File: config.mk
export PLATFORM = ihp-sg13g2
export DESIGN_NAME = fir_avg_pipe
export DESIGN_NICKNAME = d
export VERILOG_FILES = /design/src/rtl/fir_pkg.sv /design/src/rtl/wideDFF.sv /design/src/rtl/fir_avg_pipe.sv
export SDC_FILE = /design/constraint.sdc
export NUM_CORES = 1
export LEC_CHECK = 0
export BUFFER_PORTS_ARGS = -buffer_cell sg13g2_buf_2
export CORE_MARGIN = 20
export CORE_UTILIZATION = 63
export CTS_BUF_LIST = sg13g2_buf_2 sg13g2_buf_4 sg13g2_buf_8
export CTS_CLUSTER_DIAMETER = 60
export DETAILED_ROUTE_END_ITERATION = 16
export MAX_ROUTING_LAYER = Metal4
export PLACE_DENSITY_LB_ADDON = 0.08
export SYNTH_ARGS = -nofsm -noshare
export SYNTH_HDL_FRONTEND = slang
export SYNTH_HIERARCHICAL = 1
export SYNTH_SLANG_ARGS = --single-unit
File: constraint.sdc
create_clock -name clk -period 3 [get_ports clk]
set_clock_uncertainty 0.15 [all_clocks]
set_input_delay 0.75 -clock clk [delete_from_list [all_inputs] [get_ports clk]]
set_output_delay 0.75 -clock clk [all_outputs]
set_load 0.05 [all_outputs]
File: src/rtl/fir_pkg.sv
// Shared defaults and sizing helpers for the moving-average FIR.
package fir_pkg;

    localparam int unsigned DEF_WIDTH      = 24;
    localparam int unsigned DEF_LOG2_DEPTH = 3;

    // One guard bit above the sample width keeps the running sum from wrapping.
    function automatic int unsigned acc_width(input int unsigned w);
        return w + 1;
    endfunction

endpackage

File: src/rtl/wideDFF.sv
// Enable/reset register block: synchronous active-high reset, load on enable.
module wideDFF #(
    parameter int unsigned WIDTH = 8
) (
    input  logic             clk_i,
    input  logic             rst_i,
    input  logic             en_i,
    input  logic [WIDTH-1:0] d_i,
    output logic [WIDTH-1:0] q_o
);

    logic [WIDTH-1:0] data_q;

    always_ff @(posedge clk_i) begin
        if (rst_i) begin
            data_q <= '0;
        end else if (en_i) begin
            data_q <= d_i;
        end
    end

    assign q_o = data_q;

endmodule

File: src/rtl/fir_avg_pipe.sv
// Moving average over the last 2**LOG2_DEPTH accepted samples, kept as a running
// accumulator updated with the pre-shifted newest and oldest samples.
module fir_avg_pipe
    import fir_pkg::*;
#(
    parameter int unsigned WIDTH      = DEF_WIDTH,
    parameter int unsigned LOG2_DEPTH = DEF_LOG2_DEPTH
) (
    input  logic                    clk,
    input  logic                    reset,
    input  logic                    en,
    input  logic                    clear,
    input  logic signed [WIDTH-1:0] d,
    output logic signed [WIDTH-1:0] q,
    output logic signed [WIDTH-1:0] oldest,
    output logic                    filled,
    output logic                    out_valid
);

    localparam int unsigned DEPTH = 1 << LOG2_DEPTH;
    localparam int unsigned AW    = acc_width(WIDTH);
    localparam int unsigned CW    = LOG2_DEPTH + 1;

    logic signed [WIDTH-1:0] tap [DEPTH];
    logic                    flush;

    assign flush = reset | clear;

    for (genvar i = 0; i < DEPTH; i++) begin : g_tap
        if (i == 0) begin : g_head
            wideDFF #(.WIDTH(WIDTH)) u_tap (
                .clk_i(clk),
                .rst_i(flush),
                .en_i (en),
                .d_i  (d),
                .q_o  (tap[i])
            );
        end else begin : g_body
            wideDFF #(.WIDTH(WIDTH)) u_tap (
                .clk_i(clk),
                .rst_i(flush),
                .en_i (en),
                .d_i  (tap[i-1]),
                .q_o  (tap[i])
            );
        end
    end

    logic signed [WIDTH-1:0] d_sh;
    logic signed [WIDTH-1:0] last_sh;
    logic signed [AW-1:0]    acc_q, acc_d;
    logic signed [WIDTH-1:0] avg_q;
    logic        [CW-1:0]    cnt_q, cnt_d;
    logic                    valid_q;

    // Empty taps hold zero, so subtracting the last tap during fill is harmless.
    always_comb begin
        d_sh    = d >>> LOG2_DEPTH;
        last_sh = tap[DEPTH-1] >>> LOG2_DEPTH;
        acc_d   = acc_q + AW'(d_sh) - AW'(last_sh);
        cnt_d   = (cnt_q == CW'(DEPTH)) ? cnt_q : cnt_q + CW'(1);
    end

    always_ff @(posedge clk) begin
        if (reset || clear) begin
            acc_q   <= '0;
            avg_q   <= '0;
            cnt_q   <= '0;
            valid_q <= 1'b0;
        end else begin
            valid_q <= 1'b0;
            if (en) begin
                acc_q   <= acc_d;
                avg_q   <= acc_d[WIDTH-1:0];
                cnt_q   <= cnt_d;
                valid_q <= (cnt_d == CW'(DEPTH));
            end
        end
    end

    assign q         = avg_q;
    assign oldest    = tap[DEPTH-1];
    assign filled    = (cnt_q == CW'(DEPTH));
    assign out_valid = valid_q;

endmodule

After elaboration in Yosys (flattened, before gate mapping):

Cells that the tools add are included.
W data, S select, Z words.

* register bits after elaboration: 246
* bits in latches: 0
* memory bits (writable): 0
* memory bits (read-only): 0
* bits of input ports: 28
* output and inout bits: 50
* logic and storage cells: 22
* memories: 0

* $add $sub $neg: 3
* multipliers: 0
* divide/modulo/power cells: 0
* order comparisons: 0
* eq/ne operators: 2
* shifts and indexed selects: 0
* muxes and demuxes: 1
* bitwise logic cells: 2
* reduce and logical (&&, ||, !) cells: 2

Operators by type and width (count)
* $add A25 B21 Y25: 1
* $sub A25 B21 Y25: 1
* $eq A4 B4 Y1 const B: 2
* $add A4 B1 Y4 const B: 1
* $mux W4: 1
* $reduce_or A2 Y1: 1
* $logic_or A1 B1 Y1: 1
* $not A1 Y1: 1
* $or A1 B1 Y1: 1

Longest topological paths before layout:

Gate-level depths: netlist of run 1.

* depth after elaboration: 3
* depth in mapped cells: 18
* depth with buffers taken out: 15

Cells and area by module:

Netlist of run 1, hierarchy kept.

By module, submodules not included
* wideDFF: instances 8, cells an instance 104, area each 2157.3 µm², sequential area each 1175.7 µm²
* fir_avg_pipe: instances 1, cells an instance 583, area each 6917.6 µm², sequential area each 1420.7 µm²

Worst setup path after synthesis of run 1:

OpenSTA, ideal clock, no wires.

* path kind: input -> register
* start: input d[7]
* end: register acc_q[14]
* library setup time: 0.118 ns
* data arrival time: 2.640 ns
* required time: 2.732 ns
* slack: 0.091 ns
* stages: 17
* path buffers: 2
* path through: xnor2_1 xnor2_1 a21oi_2 o21ai_1 nand4_1 a221oi_1 buf_4 a221oi_1 nand3_1 and4_1 buf_4 a21oi_2 mux2_1 nand3_1 xnor2_1 a21oi_1 nand2b_1

* longest elaborated chain between the ends: 2

RTL lines
* from (decl): RTL line fir_avg_pipe.sv:13 `input logic signed [WIDTH-1:0] d,`
* $add A25 B21 Y25: RTL line fir_avg_pipe.sv:60 `acc_d = acc_q + AW'(d_sh) - AW'(last_sh);`
* $sub A25 B21 Y25: RTL line fir_avg_pipe.sv:60
* to (signal assigned): RTL line fir_avg_pipe.sv:66 `acc_q <= '0;`
* to (signal assigned): RTL line fir_avg_pipe.sv:73 `acc_q <= acc_d;`
* to (decl): RTL line fir_avg_pipe.sv:51 `logic signed [AW-1:0] acc_q, acc_d;`

No other way between the ends.
A chain may end at the register's enable or synchronous reset.

Final worst setup path of run 1:

* start: input d[7]
* end: register acc_q[22]

The elaborated chain is that of the path after synthesis.

==> flow_summary.json, run 1 <==
{
  "dr.pass1.iters": 5,
  "drt-initial-drc-count": 504,
  "via_count": 9925,
  "fin_crit_ns": 2.93,
  "ys_seq_elements": 221,
  "utilization_pct": 72.3,
  "layoutNonFillerInstCount": 1853,
  "total_power_mw": 6.71,
  "status": "finished, final reports clean",
  "rsz0062_at_grt": "true",
  "setup_ws_ns": 0.0677,
  "routedLengthmetal2_um": 20000,
  "postPlaceCellArea_sq_mm": 0.0259,
  "synth_cells": 1415,
  "yosys.area.top_type": "dfrbpq_1",
  "gr-total-overflow": 0,
  "cap_viol_max_count": 0,
  "hold_violations": 0,
  "synth_warnings": 11,
  "synthFlopType": "dfrbpq_1",
  "drtAntennaViolNets": 0,
  "ios": 78,
  "setup_viol": 0,
  "cts_tree": "built",
  "grt_usage_pct": 12.5,
  "critPathBufInv": 2,
  "p_leak_nw": 788,
  "syn_to_final_growth_pct": 12.7,
  "start_util_pct": 64.2,
  "synth_area_sq_mm": 0.0242,
  "slowest_stage": "xnor2_1",
  "max_slew_margin_pct": 85.3,
  "max-vdd-ir-drop_mv": 6.44,
  "ctsHoldBuffers": 0,
  "final_layout_size_suffix_gt1_share_pct": 26.3,
  "port_buffers": 77,
  "avgSynthCellArea_sq_um": 17.1,
  "vias_per_cell": 5.36,
  "cp.arrival_ns": 2.94,
  "hold_class": "register to register",
  "die_height_um": 236,
  "metal3RoutedLength_um": 17000,
  "wl_metal4_um": 780,
  "fillers": 1772,
  "slew_violations": 0,
  "routed_wl_um": 37800,
  "drc_errors": 0,
  "dp_slack_ns": -0.189,
  "critPathLaunchType": "input port",
  "rows": 51,
  "required_ns": 3.01,
  "cts_root_buf": "buf_8",
  "worstMarginPinSlew_ns": 0.368,
  "crit_type": "input port to register",
  "path_cells": "buf_16 -> xnor2_1 -> xnor2_1 -> a21oi_2 -> o21ai_1 -> nand4_1 -> a221oi_1 -> buf_2 -> or4_2 -> a21o_1 -> nand3_1 -> a22oi_1 -> nand2_2 -> mux2_1 -> nand4_1 -> a21oi_1 -> nand2b_1",
  "gp_congestion": 0.557,
  "final_nets": 1871,
  "postLayoutCellArea_sq_mm": 0.0272,
  "h-tree-depth": 3,
  "cts_sinks": 221,
  "grt_max_degree": 9,
  "hpwl_um": 29400,
  "layout_common_cells": "221 x dfrbpq_1, 221 x tiehi, 218 x nand2b_1",
  "clk_pin_slew_worst_paths_ns": 0.03,
  "power_density_mw_per_mm2": 246,
  "die-width_um": 236,
  "cts_buffers": 41,
  "critical_path.top_delay_family": "compound AO/OA/AOI/OAI gates",
  "crit_fanout": 6,
  "synth_top_area_share_pct": 44.8,
  "fin_crit_sh_pct": 97.7,
  "fmax_ghz": 0.341,
  "routed.top_layer": "Metal4",
  "wl_per_cell_um": 20.4,
  "clock_latency_ns": 0.28,
  "drv_fanout": 0,
  "endpoint_kind": "register",
  "ys_types": 39,
  "grt_pass1_wl_um": 61500,
  "yosysSeqAreaShare_pct": 44.8,
  "dieArea_sq_mm": 0.0556,
  "cts_buffer_depth": 3,
  "first_global_vias": 10347,
  "fp.coreArea_sq_mm": 0.0377,
  "taps": 0,
  "cpPeakStageDelay_ns": 0.22,
  "antenna_found_initial": 0,
  "hold_ws_ns": 0.144,
  "synth_area_leaders": "dfrbpq_1 45%, a21oi_2 9.9%, nand2b_1 8.2%",
  "dp.cells": 1791,
  "insertedDiodeCount": 0,
  "setup_tns_ns": 0
}
[registers in the layout (all words and copies together) (netlist names)]
register and count:
out_valid 1, g_tap.g_body.u_tap/q_o 168, acc_q 24, g_tap.g_head.u_tap/q_o 24
cnt_q 4
[path summary, 6_finish.rpt]
kind         slack (ns)  cells past startpoint                            to                         start
max reg2reg        0.32                     16                     acc_q[22]  g_tap[7].g_body.u_tap/q_o[7]
min reg2reg        0.14                      2  g_tap[4].g_body.u_tap/q_o[8]  g_tap[3].g_body.u_tap/q_o[8]
min                0.14                      2  g_tap[4].g_body.u_tap/q_o[8]  g_tap[3].g_body.u_tap/q_o[8]
max                0.07                     17                     acc_q[22]                          d[7]
[synthesized netlist by cell type, types with 26 or more instances]
library cell	count
a21oi_1	78
dfrbpq_1	221
nor2b_1	29
o21ai_1	51
nand2_1	77
inv_1	32
a21oi_2	165
nand2_2	162
xnor2_1	64
buf_4	26
nor2_1	75
nand2b_1	218
[tightest hold or removal path, stage by stage (launching register included)]
cell      delay (ns)
dfrbpq_1        0.18
nand2_2         0.04
a21oi_2         0.04
[cell type report]
cell class / count / area [sq um] / area share (%)
Clock buffer: 45 / 1060 / 3.90
Clock inverter: 8 / 56.2 / 0.206
Inverter: 33 / 181 / 0.666
Multi-Input combinational cell: 1062 / 11400 / 41.7
Sequential cell: 221 / 10800 / 39.7
Tie cell: 221 / 1600 / 5.89
Timing Repair Buffer: 263 / 2140 / 7.87
[per-layer routing]
metal | vias up | GRT usage, %
Metal5 | - | -
Metal2 | 4277 | 21.9
Metal1 | 5481 | -
Metal4 | 0 | 0
Metal3 | 167 | 14.9
[power breakdown]
part	total (mW)	internal, mW	switching, mW
Combinational	0.750	0.305	0.445
Sequential	4.06	4.03	0.0271
Clock	1.90	1.12	0.780
Total	6.71	5.45	1.25
[cells by family after synthesis]
logic type | synth area share [%]
and+or+nand+nor | 24.4
DFF | 44.8
xor gates and xnor gates | 4.98
AOI/OAI and AO/OA | 16.9
buffers and inverters | 8.16
muxes | 0.525
other | 0.270
[repair_timing]
item | in CTS | in global routing
gates resized for setup | 0 | 18
setup endpoints to repair | 0 | 7
setup buffers | 0 | 9
(Power assumes the default switching activity.)
==> run 2, diff against run 1 <==
--- a/config.mk
+++ b/config.mk
@@ -12,7 +12,7 @@
 export CTS_CLUSTER_DIAMETER = 60
 export DETAILED_ROUTE_END_ITERATION = 16
 export MAX_ROUTING_LAYER = Metal4
-export PLACE_DENSITY_LB_ADDON = 0.08
+export PLACE_DENSITY = 0.84
 export SYNTH_ARGS = -nofsm -noshare
 export SYNTH_HDL_FRONTEND = slang
 export SYNTH_HIERARCHICAL = 1
==> run 2 against run 1 <==
Via count up 1.4%. Worst setup slack better by 0.032 ns. Wire length up 1.7%. Critical path depth up 2. Register-to-register slack improved by 0.03 ns. Sequential share of layout area grew 0.13 points. Cell area decreased by 0.33%. Sequential power is essentially flat. Global-route usage increased by 0.16 points. Die area is the same. Core utilization down 0.24 points. Total power decreased by 1.7%.
==> flow_summary.json, run 2 (synthesis gave the netlist of run 1 again) <==
{
  "drtAntennaViolNets": 0,
  "grt_max_degree": 9,
  "clock_latency_ns": 0.28,
  "grt_pass1_wl_um": 62500,
  "worstMarginPinSlew_ns": 0.305,
  "start_util_pct": 64.2,
  "gp_congestion": 0.560,
  "p_leak_nw": 798,
  "routed_wl_um": 38400,
  "insertedDiodeCount": 0,
  "hold_class": "register to register",
  "fin_crit_ns": 2.90,
  "cts_tree": "built",
  "antenna_found_initial": 0,
  "wl_metal4_um": 1050,
  "reg2reg_from": "g_tap[7].g_body.u_tap/q_o[4]",
  "hold_violations": 0,
  "worstHoldStart": "g_tap[5].g_body.u_tap/q_o[14]",
  "cts_root_buf": "buf_8",
  "cts_buffers": 39,
  "critPathLaunchType": "input port",
  "dieArea_sq_mm": 0.0556,
  "holdPathStages": 2,
  "rows": 51,
  "drv_fanout": 0,
  "cp.arrival_ns": 2.91,
  "gr-total-overflow": 0,
  "final_layout_size_suffix_gt1_share_pct": 25.5,
  "h-tree-depth": 3,
  "via_count": 10063,
  "critical_path.top_delay_family": "simple AND/OR/NAND/NOR gates",
  "holdPathEnd": "g_tap[6].g_body.u_tap/q_o[14]",
  "slowest_stage": "xor2_1",
  "layout_common_cells": "221 x dfrbpq_1, 221 x tiehi, 218 x nand2b_1",
  "first_global_vias": 10518,
  "metal3RoutedLength_um": 17000,
  "wl_per_cell_um": 20.7,
  "die_height_um": 236,
  "rsz0062_at_grt": "true",
  "setup_ws_ns": 0.0995,
  "reg2reg_slack_ns": 0.35,
  "crit_fanout": 5,
  "max_slew_margin_pct": 87.8,
  "routedLengthmetal2_um": 20300,
  "critPathBufInv": 4,
  "port_buffers": 77,
  "setup_viol": 0,
  "max-vdd-ir-drop_mv": 3.88,
  "cts_sinks": 221,
  "reg2reg_to": "acc_q[22]",
  "grt_usage_pct": 12.7,
  "drc_errors": 0,
  "endpoint_kind": "register",
  "clk_pin_slew_worst_paths_ns": 0.03,
  "postPlaceCellArea_sq_mm": 0.0260,
  "dr.pass1.iters": 4,
  "slew_violations": 0,
  "taps": 0,
  "cap_viol_max_count": 0,
  "routed.top_layer": "Metal4",
  "r2r_cells": 18,
  "postLayoutCellArea_sq_mm": 0.0272,
  "power_density_mw_per_mm2": 243,
  "fp.coreArea_sq_mm": 0.0377,
  "final_nets": 1875,
  "required_ns": 3.01,
  "fin_crit_sh_pct": 96.7,
  "dp_slack_ns": -0.178,
  "fmax_ghz": 0.345,
  "crit_type": "input port to register",
  "cts_buffer_depth": 3,
  "die-width_um": 236,
  "vias_per_cell": 5.42,
  "path_cells": "buf_16 -> xor2_1 -> xor2_1 -> buf_1 -> nor2b_2 -> o21ai_1 -> nand4_1 -> a221oi_1 -> buf_2 -> or4_2 -> a21o_1 -> nand3_1 -> a22oi_1 -> nand2_2 -> buf_2 -> o21ai_1 -> nand4_1 -> a21oi_1 -> nand2b_1",
  "utilization_pct": 72.1,
  "syn_to_final_growth_pct": 12.3,
  "status": "finished, final reports clean",
  "ios": 78,
  "cpPeakStageDelay_ns": 0.18,
  "hpwl_um": 29600,
  "drt-initial-drc-count": 544,
  "largest_register_ffs": 168
}
## run 2: changes by cell type in the layout (fill, tap and decap cells not counted), sizes merged
cell,before,now
buf,308,310
## run 2: how the worst max path moves through the flow
stage | startpoint | slack, ns | endpoint | cells past startpoint
6_report | d[4] | 0.1 | acc_q[22] | 19
5_1_grt | d[4] | -0.06 | acc_q[22] | 19
4_1_cts | d[4] | 0.09 | acc_q[18] | 17
3_5_place_dp | d[7] | -0.18 | acc_q[21] | 20
3_3_place_gp | d[7] | -0.10 | acc_q[21] | 20
2_1_floorplan | d[7] | 0.09 | acc_q[14] | 17
## run 2: final cells by class
cell class | count | area [sq um]
fillers | 1728 | 10500
inverters | 33 | 181
clock buffers | 41 | 967
clock inverters | 8 | 61.7
flip-flops and latches | 221 | 10800
repair buffers | 269 | 2160
tie cells | 221 | 1600
multi-input cells | 1062 | 11400
## run 2: per-stage QoR
step           instances  hold slack [ns]  setup TNS (ns)  power [mW]
2_1_floorplan       1627            0.123               0        4.71
3_3_place_gp        1796            0.129          -0.469        4.80
3_5_place_dp        1796            0.135           -1.03        4.82
4_1_cts             1845            0.144               0        6.59
5_1_grt             1855            0.154          -0.208        6.81
6_report            1855            0.139               0        6.59
## run 2: repair_timing
| item | CTS | global route |
|---|---|---|
| setup buffers | 0 | 10 |
| endpoints found under the setup margin | 0 | 7 |
| gates resized for setup | 0 | 13 |
| hold buffers | 0 | 0 |
## run 2: worst reg2reg max path, delay by kind of cell, from the launching register on
kind,cells,stage delay [ns]
AND/OR/NAND/NOR,7,0.79
AO/OA/AOI/OAI,6,0.65
buffers and inverters,3,0.36
XOR/XNOR,2,0.35
flip-flops,1,0.24
## run 2: layer usage
layer	up-vias	GRT usage, %
Metal5	-	-
Metal4	0	0
Metal3	193	14.9
Metal2	4382	22.5
Metal1	5488	-
## run 2: where the power goes
group	internal, mW	switching [mW]
registers	4.03	0.0288
clock network	1.02	0.760
logic	0.302	0.448
total	5.36	1.24
==> run 3, diff against run 2 <==
--- a/config.mk
+++ b/config.mk
@@ -7,12 +7,12 @@
 export LEC_CHECK = 0
 export BUFFER_PORTS_ARGS = -buffer_cell sg13g2_buf_2
 export CORE_MARGIN = 20
-export CORE_UTILIZATION = 63
+export CORE_UTILIZATION = 55
 export CTS_BUF_LIST = sg13g2_buf_2 sg13g2_buf_4 sg13g2_buf_8
 export CTS_CLUSTER_DIAMETER = 60
 export DETAILED_ROUTE_END_ITERATION = 16
 export MAX_ROUTING_LAYER = Metal4
-export PLACE_DENSITY = 0.84
+export PLACE_DENSITY = 0.75
 export SYNTH_ARGS = -nofsm -noshare
 export SYNTH_HDL_FRONTEND = slang
 export SYNTH_HIERARCHICAL = 1
==> run 3 against run 2 <==
Wire length is 2.5% lower. Sequential cell count stayed put. Worst setup slack better by 0.028 ns. Global-route usage is 1.7 points lower. First-iteration DRC count is 6.4% lower. Total power is 1.3% higher. Cell area is 0.11% higher. Final cell count hardly changed. Highest routed layer unchanged.
==> flow_summary.json, run 3 (synthesis gave the netlist of run 1 again) <==
{
  "vias_per_cell": 5.33,
  "drc_errors": 0,
  "setup_viol": 0,
  "hpwl_um": 29400,
  "largest_register_ffs": 168,
  "required_ns": 3.01,
  "ios": 78,
  "grt_pass1_wl_um": 60500,
  "gr-total-overflow": 0,
  "reg2reg_from": "g_tap[7].g_body.u_tap/q_o[9]",
  "hold_class": "register to register",
  "die_height_um": 250,
  "power_density_mw_per_mm2": 246,
  "routed_wl_um": 37500,
  "cts_root_buf": "buf_8",
  "grt_usage_pct": 10.9,
  "grt.busiest_layer": "Metal2",
  "fillers": 2196,
  "cts_sinks": 221,
  "fin_crit_sh_pct": 95.8,
  "slew_violations": 0,
  "worstHoldStart": "g_tap[3].g_body.u_tap/q_o[21]",
  "holdPathStages": 2,
  "insertedDiodeCount": 0,
  "taps": 0,
  "status": "finished, final reports clean",
  "reg2reg_to": "acc_q[22]",
  "drv_fanout": 0,
  "crit_type": "input port to register",
  "layout_common_cells": "221 x dfrbpq_1, 221 x tiehi, 218 x nand2b_1",
  "dieArea_sq_mm": 0.0623,
  "drtAntennaViolNets": 0,
  "holdPathEnd": "g_tap[4].g_body.u_tap/q_o[21]",
  "via_count": 9878,
  "antenna_found_initial": 0,
  "crit_fanout": 4,
  "critPathLaunchType": "input port",
  "start_util_pct": 56.6,
  "wl_per_cell_um": 20.2,
  "drt-initial-drc-count": 509,
  "final_layout_size_suffix_gt1_share_pct": 25.9,
  "clock_latency_ns": 0.28,
  "dp_slack_ns": -0.181,
  "rows": 54,
  "endpoint_kind": "register",
  "port_buffers": 77,
  "gr-usage-metal4_pct": 0,
  "metal2_usage_pct": 18.8,
  "max-vdd-ir-drop_mv": 7.62,
  "ctsHoldBuffers": 0,
  "grt_max_degree": 9,
  "fp.coreArea_sq_mm": 0.0427,
  "utilization_pct": 63.6,
  "gp_congestion": 0.574,
  "worstMarginPinSlew_ns": 0.397,
  "fmax_ghz": 0.348,
  "r2r_cells": 17,
  "cts_tree": "built",
  "p_leak_nw": 1100,
  "max_slew_margin_pct": 84.1,
  "reg2reg_slack_ns": 0.38,
  "h-tree-depth": 3,
  "cts_buffer_depth": 3,
  "cap_viol_max_count": 0,
  "grt_util_metal3_pct": 13.4,
  "dr.pass1.iters": 5,
  "cp.arrival_ns": 2.88,
  "syn_to_final_growth_pct": 12.4,
  "hold_violations": 0,
  "clk_pin_slew_worst_paths_ns": 0.03,
  "fin_crit_ns": 2.87,
  "final_nets": 1872,
  "first_global_vias": 10233,
  "die-width_um": 250,
  "cts_buffers": 41,
  "setup_ws_ns": 0.127
}
-- run 3: what timing repair did --
item / 4_1_cts / 5_1_grt
setup endpoints to repair: 0 / 5
setup buffers: 0 / 5
gates resized for setup: 0 / 7
-- run 3: critical path, stage by stage --
cell and delay, ns:
buf_2 0.07, xnor2_1 0.15, xor2_1 0.22, buf_2 0.14, o21ai_1 0.05, nand4_1 0.05, a221oi_1 0.08, buf_2 0.11
or4_2 0.30, a21o_1 0.16, nand3_1 0.06, buf_1 0.09, a21o_1 0.09, nand2_2 0.08, mux2_1 0.15, nand4_1 0.15
a21oi_1 0.11, nand2b_1 0.08
-- run 3: worst max path at each step --
stage | start | end | slack [ns]
floorplan | d[7] | acc_q[14] | 0.09
global placement | d[7] | acc_q[22] | -0.05
detailed placement | d[7] | acc_q[22] | -0.18
CTS | d[7] | acc_q[22] | 0.11
global route | d[4] | acc_q[22] | -0.04
finish | d[9] | acc_q[22] | 0.13
-- run 3: layout make-up --
| class | instances | area, sq um | area share (%) |
|---|---|---|---|
| tie cells | 221 | 1600 | 5.90 |
| flip-flops and latches | 221 | 10800 | 39.8 |
| clock inverters | 9 | 78.0 | 0.287 |
| clock buffers | 44 | 1040 | 3.82 |
| multi-input cells | 1062 | 11300 | 41.7 |
| repair buffers | 264 | 2110 | 7.76 |
| inverters | 33 | 181 | 0.667 |
-- run 3: power breakdown --
part           internal [mW]  switching (mW)
registers               4.03          0.0278
logic                  0.297           0.436
clock network           1.10           0.786
total                   5.43            1.25
-- run 3: metrics by stage --
step / instance area, sq um / instances / power (mW) / hold slack, ns / TNS (ns)
after global placement: 26000 / 1795 / 4.80 / 0.124 / -0.156
after detailed placement: 26000 / 1796 / 4.81 / 0.129 / -0.909
final: 27200 / 1854 / 6.68 / 0.139 / 0
after CTS: 27100 / 1849 / 6.71 / 0.139 / 0
after floorplan: 25700 / 1627 / 4.71 / 0.123 / 0
after global routing: 27200 / 1854 / 6.91 / 0.154 / -0.0974
-- run 3: routing by layer --
layer	vias up	wire length, um
Metal2	4250	19700
Metal1	5492	-
Metal4	0	621
Metal5	-	0
Metal3	136	17200
